### src/rtl/eyearch_pkg.sv
// Shared definitions for the instruction-fetch slice.
//   ADDR_W_DEFAULT : default PROM word-address / PC width
//   DATA_W_DEFAULT : default instruction width
//   fetch_entry_t  : one prefetch FIFO entry {fetch address, instruction}
package eyearch_pkg;

    localparam int unsigned ADDR_W_DEFAULT = 16;
    localparam int unsigned DATA_W_DEFAULT = 32;

    typedef struct packed {
        logic [ADDR_W_DEFAULT-1:0] pc;
        logic [DATA_W_DEFAULT-1:0] instr;
    } fetch_entry_t;

endpackage

### src/rtl/instr_fetch_if.sv
// Fetch-unit bus: PROM read port, decode handshake and branch redirect.
//   fetch_en                 : fetch allowed (1) / hold PC and drain (0)
//   prom_read/prom_addr      : PROM read strobe and word address
//   prom_instr               : PROM data, valid in the prom_read cycle
//   instr_valid/instr_ready  : head-of-FIFO handshake towards decode
//   instr_data/instr_pc      : head instruction and its fetch address
//   redirect_valid/_pc       : load new PC and flush prefetched words
// master = fetch unit, slave = PROM/decode environment.
interface instr_fetch_if
    import eyearch_pkg::*;
#(
    parameter int unsigned ADDR_W = ADDR_W_DEFAULT,
    parameter int unsigned DATA_W = DATA_W_DEFAULT
);

    logic              fetch_en;
    logic              prom_read;
    logic [ADDR_W-1:0] prom_addr;
    logic [DATA_W-1:0] prom_instr;
    logic              instr_valid;
    logic              instr_ready;
    logic [DATA_W-1:0] instr_data;
    logic [ADDR_W-1:0] instr_pc;
    logic              redirect_valid;
    logic [ADDR_W-1:0] redirect_pc;

    modport master (
        input  fetch_en,
        output prom_read, prom_addr,
        input  prom_instr,
        output instr_valid,
        input  instr_ready,
        output instr_data, instr_pc,
        input  redirect_valid, redirect_pc
    );

    modport slave (
        output fetch_en,
        input  prom_read, prom_addr,
        output prom_instr,
        input  instr_valid,
        output instr_ready,
        input  instr_data, instr_pc,
        output redirect_valid, redirect_pc
    );

endinterface

### src/rtl/fetch_fifo.sv
// Prefetch FIFO of DEPTH entries with write/read pointers and an occupancy count.
//   clk, rst_n : clock, asynchronous active-low reset
//   flush      : empty the FIFO (wins over push/pop); storage is left intact
//   push, din  : write din at the tail (caller guarantees room or a same-cycle pop)
//   pop        : drop the head (caller guarantees count != 0)
//   head       : entry at the read pointer
//   count      : occupancy, 0..DEPTH
module fetch_fifo
    import eyearch_pkg::*;
#(
    parameter int unsigned DEPTH   = 4,
    parameter type         entry_t = fetch_entry_t
)(
    input  logic                       clk,
    input  logic                       rst_n,
    input  logic                       flush,
    input  logic                       push,
    input  logic                       pop,
    input  entry_t                     din,
    output entry_t                     head,
    output logic [$clog2(DEPTH+1)-1:0] count
);

    localparam int unsigned PW = $clog2(DEPTH);
    localparam int unsigned CW = $clog2(DEPTH+1);

    entry_t        mem [DEPTH];
    logic [PW-1:0] wr_ptr;
    logic [PW-1:0] rd_ptr;

    assign head = mem[rd_ptr];

    always_ff @(posedge clk or negedge rst_n) begin
        if (!rst_n) begin
            wr_ptr <= '0;
            rd_ptr <= '0;
            count  <= '0;
            for (int unsigned i = 0; i < DEPTH; i++) begin
                mem[i[PW-1:0]] <= '0;
            end
        end else if (flush) begin
            wr_ptr <= '0;
            rd_ptr <= '0;
            count  <= '0;
        end else begin
            if (push) begin
                mem[wr_ptr] <= din;
                wr_ptr      <= wr_ptr + PW'(1);
            end
            if (pop) begin
                rd_ptr <= rd_ptr + PW'(1);
            end
            unique case ({push, pop})
                2'b10:   count <= count + CW'(1);
                2'b01:   count <= count - CW'(1);
                default: count <= count;
            endcase
        end
    end

endmodule

### src/rtl/instr_fetch.sv
// Instruction fetch: program counter, PROM read strobe and prefetch FIFO.
//   clk, rst_n : clock, asynchronous active-low reset
//   bus        : instr_fetch_if master (PROM port, decode handshake, redirect)
// One PROM word is read per cycle while fetching is allowed and the FIFO has
// room (or is being popped); redirect flushes the FIFO and reloads the PC.
module instr_fetch
    import eyearch_pkg::*;
#(
    parameter int unsigned       ADDR_W   = ADDR_W_DEFAULT,
    parameter int unsigned       DATA_W   = DATA_W_DEFAULT,
    parameter int unsigned       DEPTH    = 4,
    parameter logic [ADDR_W-1:0] RESET_PC = '0
)(
    input  logic          clk,
    input  logic          rst_n,
    instr_fetch_if.master bus
);

    localparam int unsigned CW = $clog2(DEPTH+1);

    typedef struct packed {
        logic [ADDR_W-1:0] pc;
        logic [DATA_W-1:0] instr;
    } entry_t;

    logic [ADDR_W-1:0] pc;
    logic              pop;
    logic              fetch;
    logic [CW-1:0]     fifo_count;
    entry_t            push_entry;
    entry_t            head;

    assign pop = bus.instr_valid & bus.instr_ready;

    // rst_n gates the strobe so no read escapes while reset is held.
    assign fetch = rst_n & bus.fetch_en & ~bus.redirect_valid
                 & ((fifo_count < CW'(DEPTH)) | pop);

    assign bus.prom_read   = fetch;
    assign bus.prom_addr   = pc;
    assign push_entry      = '{pc: pc, instr: bus.prom_instr};
    assign bus.instr_valid = (fifo_count != '0);
    assign bus.instr_data  = head.instr;
    assign bus.instr_pc    = head.pc;

    always_ff @(posedge clk or negedge rst_n) begin
        if (!rst_n) begin
            pc <= RESET_PC;
        end else if (bus.redirect_valid) begin
            pc <= bus.redirect_pc;
        end else if (fetch) begin
            pc <= pc + ADDR_W'(1);
        end
    end

    fetch_fifo #(
        .DEPTH   (DEPTH),
        .entry_t (entry_t)
    ) u_fifo (
        .clk   (clk),
        .rst_n (rst_n),
        .flush (bus.redirect_valid),
        .push  (fetch),
        .pop   (pop & ~bus.redirect_valid),
        .din   (push_entry),
        .head  (head),
        .count (fifo_count)
    );

endmodule

### src/flat_wrapper.sv
// flat-port wrapper written by rule: the top's interface ports become plain ports
module instr_fetch_flat import eyearch_pkg::*;
#(
    parameter int unsigned       ADDR_W   = ADDR_W_DEFAULT,
    parameter int unsigned       DATA_W   = DATA_W_DEFAULT,
    parameter int unsigned       DEPTH    = 4,
    parameter logic [ADDR_W-1:0] RESET_PC = '0
)
  (clk, rst_n, bus_fetch_en, bus_prom_read, bus_prom_addr, bus_prom_instr, bus_instr_valid, bus_instr_ready, bus_instr_data, bus_instr_pc, bus_redirect_valid, bus_redirect_pc);
  instr_fetch_if #(.ADDR_W(ADDR_W), .DATA_W(DATA_W)) bus_i ();
  input  logic clk;
  input  logic rst_n;
  input wire logic [$bits(bus_i.fetch_en)-1:0] bus_fetch_en;
  output wire logic [$bits(bus_i.prom_read)-1:0] bus_prom_read;
  output wire logic [$bits(bus_i.prom_addr)-1:0] bus_prom_addr;
  input wire logic [$bits(bus_i.prom_instr)-1:0] bus_prom_instr;
  output wire logic [$bits(bus_i.instr_valid)-1:0] bus_instr_valid;
  input wire logic [$bits(bus_i.instr_ready)-1:0] bus_instr_ready;
  output wire logic [$bits(bus_i.instr_data)-1:0] bus_instr_data;
  output wire logic [$bits(bus_i.instr_pc)-1:0] bus_instr_pc;
  input wire logic [$bits(bus_i.redirect_valid)-1:0] bus_redirect_valid;
  input wire logic [$bits(bus_i.redirect_pc)-1:0] bus_redirect_pc;
  assign bus_i.fetch_en = bus_fetch_en;
  assign bus_prom_read = bus_i.prom_read;
  assign bus_prom_addr = bus_i.prom_addr;
  assign bus_i.prom_instr = bus_prom_instr;
  assign bus_instr_valid = bus_i.instr_valid;
  assign bus_i.instr_ready = bus_instr_ready;
  assign bus_instr_data = bus_i.instr_data;
  assign bus_instr_pc = bus_i.instr_pc;
  assign bus_i.redirect_valid = bus_redirect_valid;
  assign bus_i.redirect_pc = bus_redirect_pc;
  instr_fetch #(.ADDR_W(ADDR_W), .DATA_W(DATA_W), .DEPTH(DEPTH), .RESET_PC(RESET_PC)) u_core (.clk(clk), .rst_n(rst_n), .bus(bus_i));
endmodule
### config.mk
export PLATFORM = asap7
export DESIGN_NAME = instr_fetch_flat
export DESIGN_NICKNAME = d
export VERILOG_FILES = /design/src/rtl/eyearch_pkg.sv /design/src/rtl/instr_fetch_if.sv /design/src/rtl/fetch_fifo.sv /design/src/rtl/instr_fetch.sv /design/src/flat_wrapper.sv
export SDC_FILE = /design/constraint.sdc
export NUM_CORES = 1
export LEC_CHECK = 0
export BUFFER_PORTS_ARGS = -buffer_cell BUFx4_ASAP7_75t_R
export CAP_MARGIN = 20
export CORE_MARGIN = 0.75
export CORE_UTILIZATION = 28
export CORNER = WC
export CTS_CLUSTER_SIZE = 8
export DETAILED_ROUTE_END_ITERATION = 10
export GPL_TIMING_DRIVEN = 0
export SLEW_MARGIN = 20
export SYNTH_ARGS = -nofsm -noshare
export SYNTH_HDL_FRONTEND = slang
export SYNTH_SLANG_ARGS = --single-unit
### constraint.sdc
# times in ps, capacitances in fF
create_clock -name clk -period 490 [get_ports clk]
set_input_delay 73.5 -clock clk [delete_from_list [all_inputs] [get_ports clk]]
set_output_delay 73.5 -clock clk [all_outputs]
set_load 2 [all_outputs]
==> flow_metrics.tcl, run 1 <==
set metrics [dict create \
    status "complete, but fails checks" \
    violations "setup timing" \
    numCtsBuffers 30 \
    first_global_vias 11171 \
    synth_cell_types 31 \
    report.final.hold_viol_count 0 \
    core-area_um2 583 \
    ys.flop_type "DFFASRHQNx1" \
    combPwrFrac_pct 40.9 \
    drt_iter0_markers 326 \
    cts-root-buf "BUFx8" \
    multiInputGateArea_um2 70.8 \
    worst_slew_pin_slew_ps 137 \
    routed_wl_um 4260 \
    grt_pass1_wl_um 6430 \
    p_sw_share_pct 31.4 \
    yosysSeqAreaShare_pct 49.3 \
    max_slew_margin_pct 57.2 \
    seqPwrFrac_pct 33.0 \
    cp_top_family "buffers and inverters" \
    dr.pass1.iters 4 \
    drc_errors 0 \
    drv_cap 0 \
    seqCellArea_um2 81.5 \
    final_common_cell "AO21x1" \
    gp_congestion 0.545 \
    synth_area_per_cell_um2 0.141 \
    fin_nets 1655 \
    viasPerCell 6.85 \
    finClkSkew_ps 16.4 \
    whs_ps 5.84 \
    io_buffers 118 \
    h-tree-depth 1 \
    period_needed_ps 560 \
    final_cell_mix "AO21x1 (240), DFFASRHQNx1 (215), TIEHIx1 (215)" \
    place_area_um2 194 \
    p_per_area_nw_per_um2 8910 \
    path_clk_slew_ps 16 \
    antenna_cells 0 \
    intPower_mw 1.30 \
    worst_slack_ps -70.2 \
    clock.fmax_mhz 1790 \
    via_count 12181 \
    critPathBufInv 4 \
    crit_fanout 7 \
    clock_path_buffers 3 \
    initial_core_util_pct 28.4 \
    peakVddDrop_v 0.00315 \
    netlist.area_leader.share_pct 49.3 \
    clkPwrFrac_pct 26.1 \
    start_kind "flop" \
    end_kind "output pin" \
    ys_ff_latch 215 \
    io_pins 119 \
    synthToLayoutAreaGrowth_pct 28.3 \
    ant_nets 0 \
    yosys-top-cells-area "DFFASRHQNx1 (49%), AO21x1 (13%), NOR2x1 (9.6%)" \
    dp_hpwl_um 2900 \
    fin_crit_sh_pct 114 \
    async_reset_ff_share_pct 100 \
    filler_cell_count 2699 \
    arrival_ps 487 \
    critPathKind "flop to output pin" \
    wl_m4_um 374 \
    grtUsageTotal_pct 7.59 \
    slowest_stage "DFFASRHQNx1" \
    cts_tree "done" \
    wl_m2_um 1720 \
    grt_max_degree 64 \
    maxSlewViolCount 0 \
    design_area_um2 212 \
    slowest_delay_ps 86 \
    drive_above_1_share_pct 29.9 \
    hold_path_class "primary input to async pin" \
    dieArea_um2 666 \
    worstSkewPairLatency_ps 140 \
    die_h_um 25.8 \
    rsz0062_at_grt "yes" \
    p_leak_nw 2360 \
    post_drt_wl_per_cell_um 2.39 \
    crit_chain "BUFx6f > BUFx12f > BUFx12f > NAND2x1 > OA211x2 > AO21x1 > BUFx6f" \
    die-width_um 25.8 \
    netSwitchingPower_mw 0.593 \
    wl_m3_um 2060 \
    cts_sinks 215 \
    row_count 89 \
    required_ps 417 \
    grt.overflow.total 0 \
    setup_viol 48 \
    synthCells 1174 \
    ys.warnings.count 1 \
    synth.largest_area_cell "DFFASRHQNx1" \
    syn_area_um2 165 \
]
cell usage after synthesis, drive strengths merged (10+ instances only):
master     number
AO21          242
BUF            96
AND2           52
INV           121
OA211          49
OA21           37
AOI21          32
NOR2          182
NAND2          83
XNOR2          12
DFFASRHQN     215
OR4            10
stage by stage:
| stage | power [mW] | setup TNS [ps] | std cells | utilization [%] | worst slack (ps) |
|---|---|---|---|---|---|
| final | 1.89 | -2846 | 1779 | 36.4 | -70.2 |
| after CTS | 1.88 | -3112 | 1778 | 36.2 | -73.6 |
| after global placement | 1.30 | -72404 | 1684 | 33.0 | -433 |
| after floorplan | 1.09 | -17.5 | 1388 | - | -17.5 |
| after global routing | 1.96 | -3715 | 1779 | 36.4 | -86.7 |
| after detailed placement | 1.31 | -206 | 1687 | 33.2 | -81.3 |
layer usage:
layer	vias up	part of all wire [%]	GRT usage, %
M7	-	0	0
M1	4438	-	-
M3	706	48	15.2
M6	0	0.070	0
M2	6946	40	18.9
M4	89	8.8	1.66
M5	2	2.3	1.23
power groups by stage:
stage	registers, mW	logic (mW)	clock network [mW]
6_report	0.625	0.773	0.493
5_1_grt	0.632	0.812	0.516
4_1_cts	0.625	0.758	0.499
3_5_place_dp	0.630	0.679	0
3_3_place_gp	0.631	0.673	0
2_1_floorplan	0.621	0.467	0
repair_timing:
item	4_1_cts	5_1_grt
hold endpoints to repair	206	0
hold buffers	51	0
setup buffers	6	2
setup endpoints to repair	50	51
pin swaps	2	5
cloned	3	0
final timing paths:
| kind | to | from | cells past startpoint | slack, ps |
|---|---|---|---|---|
| max reg2reg | u_core.u_fifo.mem[43] | u_core.u_fifo.count[2] | 8 | 24 |
| min in group clk | u_core.bus.prom_addr[1] | bus_redirect_pc[1] | 3 | 6 |
| min reg2reg | u_core.u_fifo.mem[81] | u_core.u_fifo.mem[81] | 1 | 85 |
| max | bus_instr_pc[11] | u_core.u_fifo.rd_ptr[0] | 7 | -70 |
| max in group asynchronous | u_core.u_fifo.mem[161] | rst_n | 6 | 307 |
| min | u_core.u_fifo.mem[136] | rst_n | 4 | 6 |
registers in the layout, summed over array words and instances (netlist names):
name / cells
u_core.bus.prom_addr: 16
u_core.u_fifo.count: 3
u_core.u_fifo.mem: 192
u_core.u_fifo.rd_ptr: 2
u_core.u_fifo.wr_ptr: 2
cell type report:
class | instances | share of cell area, %
flip-flops and latches | 215 | 38.4
repair buffers | 183 | 9.32
multi-input cells | 741 | 33.4
tie cells | 215 | 4.43
plain buffers | 94 | 4.98
well taps | 178 | 2.45
clock buffers | 32 | 4.52
inverters | 121 | 2.51
worst register-to-register path: stages, from the launching register on:
cell and delay (ps):
DFFASRHQNx1 92, OA211x2 60, BUFx2 39, AND4x1 37
BUFx3 41, BUFx6f 40, BUFx3 54, NAND2x1 30
OA21x2 36
logic make-up (layout without fill, tap and decap cells):
kind of cell / after synthesis / after routing / share of synthesized area (%)
flip-flops: 215 / 215 / 49.3
buffers and inverters: 217 / 430 / 7.95
AND/OR/NAND/NOR: 358 / 358 / 19.4
other: 1 / 215 / 0.0265
AO/OA/AOI/OAI: 369 / 369 / 22.0
adder cells (fa/ha/maj): 1 / 1 / 0.123
XOR/XNOR: 13 / 13 / 1.27
Note: power is estimated with default switching activity, not from simulation.
==> run 2, diff against run 1 <==
Settings changed: GPL_TIMING_DRIVEN 0 to not set, RECOVER_POWER set to 100.
==> flow_metrics.tcl, run 2 (same netlist as run 1, synthesis figures left out) <==
set metrics [dict create \
    io_pins 119 \
    grt_max_degree 74 \
    drv_cap 0 \
    drc_errors 0 \
    rsz0062_at_grt "yes" \
    crit_top_cell "BUFx6f" \
    synthToLayoutAreaGrowth_pct 24.8 \
    core-area_um2 583 \
    slowest_stage "DFFASRHQNx1" \
    peakVddDrop_v 0.00256 \
    critPathKind "flop to output pin" \
    setup_viol 56 \
    ant_nets 0 \
    clock.fmax_mhz 1760 \
    h-tree-depth 1 \
    dp_hpwl_um 2300 \
    initial_core_util_pct 28.4 \
    die_h_um 25.8 \
    worst_slew_pin_slew_ps 396 \
    clock_path_buffers 3 \
    max_slew_margin_pct -23.8 \
    grt_pass1_wl_um 5630 \
    dieArea_um2 666 \
    maxSlewViolCount 70 \
    grt.overflow.total 0 \
    crit_chain "BUFx6f > BUFx6f > BUFx2 > NAND2x1 > OA211x2 > AO21x1 > BUFx4" \
    viasPerCell 6.58 \
    worstSkewPairLatency_ps 140 \
    place_inst 1637 \
    io_buffers 118 \
    dr.pass1.iters 3 \
    final_cell_mix "AO21x1 (242), DFFASRHQNx1 (215), TIEHIx1 (215)" \
    period_needed_ps 567 \
    cts_sinks 215 \
    status "complete, but fails checks" \
    p_per_area_nw_per_um2 8860 \
    first_global_vias 10874 \
    report.final.hold_viol_count 0 \
    fin_setup_tns_ps -3208 \
    required_ps 417 \
    fin_nets 1622 \
    postLayoutCoreUtil_pct 35.4 \
    path_clk_slew_ps 16 \
    drt_iter0_markers 162 \
    hold_path_class "primary input to flop" \
    die-width_um 25.8 \
    r2r_slack_ps -6 \
    top_register "u_core.u_fifo.mem" \
    cts-root-buf "BUFx8" \
    fin_crit_sh_pct 116 \
    grtUsageTotal_pct 6.40 \
    finClkSkew_ps 17.1 \
    final_common_cell "AO21x1" \
    routed_wl_um 3590 \
    violations "slew limit, setup timing" \
    via_count 11486 \
    slowest_delay_ps 85 \
    post_drt_wl_per_cell_um 2.05 \
    antenna_cells 0 \
    crit_fanout 5 \
    place_area_um2 189 \
    pre_cts_ws_ps 19.8 \
    start_kind "flop" \
    end_kind "output pin" \
    design_area_um2 206 \
    filler_cell_count 2685 \
    gp_congestion 0.535 \
    arrival_ps 494 \
    numCtsBuffers 30 \
    largest_register_ff_count 192 \
    cts_tree "done" \
    instances_no_fill 1746 \
    drive_above_1_share_pct 28.1 \
    p_leak_nw 2190 \
    row_count 89 \
    worst_slack_ps -77.2 \
]
[run 2: changes by cell type in the layout (fill, tap and decap cells not counted), moves of 3 or more]
| cell | delta |
|---|---|
| BUFx4f | +6 |
| BUFx12f | -8 |
| BUFx3 | -16 |
| BUFx6f | -13 |
| BUFx24 | -3 |
| BUFx2 | -10 |
| BUFx4 | +11 |
[run 2: layout make-up]
type,count,area (um2),share of cell area [%]
flip-flops and latches,215,81.5,39.5
multi-input cells,741,70.7,34.2
repair buffers,244,24.7,12.0
clock buffers,32,9.58,4.64
tie cells,215,9.40,4.56
inverters,121,5.32,2.58
well taps,178,5.19,2.52
[run 2: repair_timing]
item,4_1_cts,5_1_grt
hold endpoints to repair,179,4
cloned,1,3
setup buffers,7,4
pin swaps,1,1
gates resized for setup,55,15
hold buffers,58,4
endpoints found under the setup margin,49,50
[run 2: final timing paths]
kind,from,cells after the start,endpoint
min in group asynchronous,rst_n,3,u_core.u_fifo.mem[91]
max,u_core.u_fifo.rd_ptr[0],7,bus_instr_pc[6]
max in group asynchronous,rst_n,5,u_core.u_fifo.mem[21]
min,bus_prom_instr[27],3,u_core.u_fifo.mem[27]
max reg2reg,u_core.u_fifo.count[2],7,u_core.u_fifo.mem[16]
min reg2reg,u_core.u_fifo.mem[80],1,u_core.u_fifo.mem[80]
[run 2: power breakdown]
group / switching [mW] / total [mW] / internal [mW]
sequential: 0.0864 / 0.626 / 0.539
combinational: 0.311 / 0.709 / 0.396
clock: 0.168 / 0.494 / 0.325
total: 0.566 / 1.83 / 1.26
[run 2: worst max-delay path, delay by kind of cell (launching register included)]
kind,cells,cell delay [ps]
compound gates,2,95
simple gates,1,16
flops,1,85
buf+inv,4,155
[run 2: metrics by stage]
step | hold slack, ps | total power [mW]
after global placement | 84.6 | 1.28
after floorplan | 45.3 | 1.09
final | 7.99 | 1.83
after global routing | 0.324 | 1.90
after CTS | 0.196 | 1.83
after detailed placement | 85.3 | 1.29
[run 2: per-layer routing]
metal  vias up  global-route usage, %  routed length [um]
M7           -                      0                   0
M6           0                      0                   0
M5           0                  0.993                  79
M4          81                   1.57                 281
M3         537                   12.9                1730
M2        6496                   15.6                1490
M1        4372                      -                   -
==> run 3, diff against run 2 <==
==> constraint.sdc (replaced) <==
# times in ps, capacitances in fF
create_clock -name clk -period 490 [get_ports clk]
set_input_delay 24.5 -clock clk [delete_from_list [all_inputs] [get_ports clk]]
set_output_delay 24.5 -clock clk [all_outputs]
set_load 2 [all_outputs]
==> flow_metrics.tcl, run 3 (same netlist as run 1, synthesis figures left out) <==
set metrics [dict create \
    post_drt_wl_per_cell_um 2.07 \
    drv_cap 0 \
    clock.fmax_mhz 1910 \
    top_register "u_core.u_fifo.mem" \
    filler_cell_count 2659 \
    p_leak_nw 2440 \
    crit_start "u_core.u_fifo.rd_ptr[0]" \
    p_per_area_nw_per_um2 8930 \
    numCtsBuffers 30 \
    drt_iter0_markers 324 \
    whs_ps 5.99 \
    die-width_um 25.8 \
    final_cell_mix "AO21x1 (241), DFFASRHQNx1 (215), TIEHIx1 (215)" \
    critPathKind "flop to output pin" \
    grt.overflow.total 0 \
    final_common_cell "AO21x1" \
    required_ps 466 \
    clock_path_buffers 3 \
    grt_max_degree 75 \
    place_inst 1639 \
    initial_core_util_pct 28.4 \
    hold_path_class "primary input to flop" \
    antenna_cells 0 \
    viasPerCell 6.54 \
    peakVddDrop_v 0.00226 \
    drive_above_1_share_pct 34.1 \
    period_needed_ps 524 \
    path_clk_slew_ps 16 \
    max_slew_margin_pct -46.8 \
    multiInputGateArea_um2 71.0 \
    row_count 89 \
    seqCellArea_um2 81.5 \
    fin_crit_sh_pct 107 \
    crit_fanout 6 \
    finClkSkew_ps 14.5 \
    first_global_vias 11687 \
    fin_setup_tns_ps -1180 \
    h-tree-depth 1 \
    grtUsageTotal_pct 6.95 \
    synthToLayoutAreaGrowth_pct 33.0 \
    dp_hpwl_um 2300 \
    end_kind "output pin" \
    dieArea_um2 666 \
    cts_sinks 215 \
    worst_slack_ps -33.8 \
    setup_viol 45 \
    cts-root-buf "BUFx8" \
    r2r_start "u_core.u_fifo.count[2]" \
    io_pins 119 \
    report.final.hold_viol_count 0 \
    pre_cts_ws_ps 45.4 \
    ant_nets 0 \
    cts_tree "done" \
    power_mw 1.96 \
    rsz0062_at_grt "yes" \
    arrival_ps 499 \
    gp_congestion 0.536 \
    violations "slew limit, setup timing" \
    largest_register_ff_count 192 \
    core-area_um2 583 \
    via_count 12303 \
    place_area_um2 189 \
    dr.pass1.iters 4 \
    die_h_um 25.8 \
    worstSkewPairLatency_ps 139 \
    start_kind "flop" \
    design_area_um2 220 \
    io_buffers 118 \
    status "complete, but fails checks" \
    worst_slew_pin_slew_ps 470 \
    maxSlewViolCount 142 \
    fin_nets 1757 \
    postLayoutCoreUtil_pct 37.7 \
    instances_no_fill 1881 \
    routed_wl_um 3890 \
    drc_errors 0 \
    grt_pass1_wl_um 6060 \
    hold_path.startpoint "bus_redirect_pc[3]" \
]
==> run 3: worst max-delay path, cell delays in order (launching register included) <==
cell and delay, ps:
DFFASRHQNx1 97, BUFx10 51, BUFx12f 31, BUFx12f 28, NAND2x1 13, OA211x2 54, AO21x1 46, BUFx6f 34
==> run 3: final cells by class <==
cell class / count / area share [%]
multi-input combinational: 741 / 32.3
tap: 178 / 2.36
tie: 215 / 4.28
inverter: 121 / 2.41
timing repair buffer: 379 / 17.2
clock buffer: 32 / 4.36
sequential: 215 / 37.1
==> run 3: what timing repair did <==
| item | CTS | global route |
|---|---|---|
| hold endpoints to repair | 214 | 0 |
| pin swaps | 4 | 4 |
| hold buffers | 181 | 0 |
| gates cloned | 18 | 2 |
| resized for setup | 124 | 34 |
| setup buffers | 9 | 0 |
| setup endpoints to repair | 49 | 49 |
==> run 3: report_power, final <==
group / internal (mW) / switching (mW)
logic: 0.491 / 0.349
clock network: 0.325 / 0.169
registers: 0.539 / 0.0881
==> run 3: metal layers <==
metal	wire length [um]	GRT usage, %	share of wire (%)	vias up
M1	-	-	-	4641
M2	1610	17.0	41	6940
M3	1870	14.1	48	640
M4	341	1.88	8.8	82
M5	67	0.879	1.7	0
M6	0	0	0	0
M7	0	0	0	-
==> run 3: final timing paths <==
kind / end / slack [ps] / cells past startpoint
worst min register to register: u_core.u_fifo.mem[85] / 85 / 1
min in group asynchronous: u_core.bus.prom_addr[8] / 83 / 4
max in group asynchronous: u_core.u_fifo.mem[19] / 10 / 6
worst max-delay path: bus_instr_pc[7] / -34 / 7
worst min-delay path: u_core.bus.prom_addr[3] / 6 / 5
worst max register to register: u_core.u_fifo.count[2] / 20 / 8
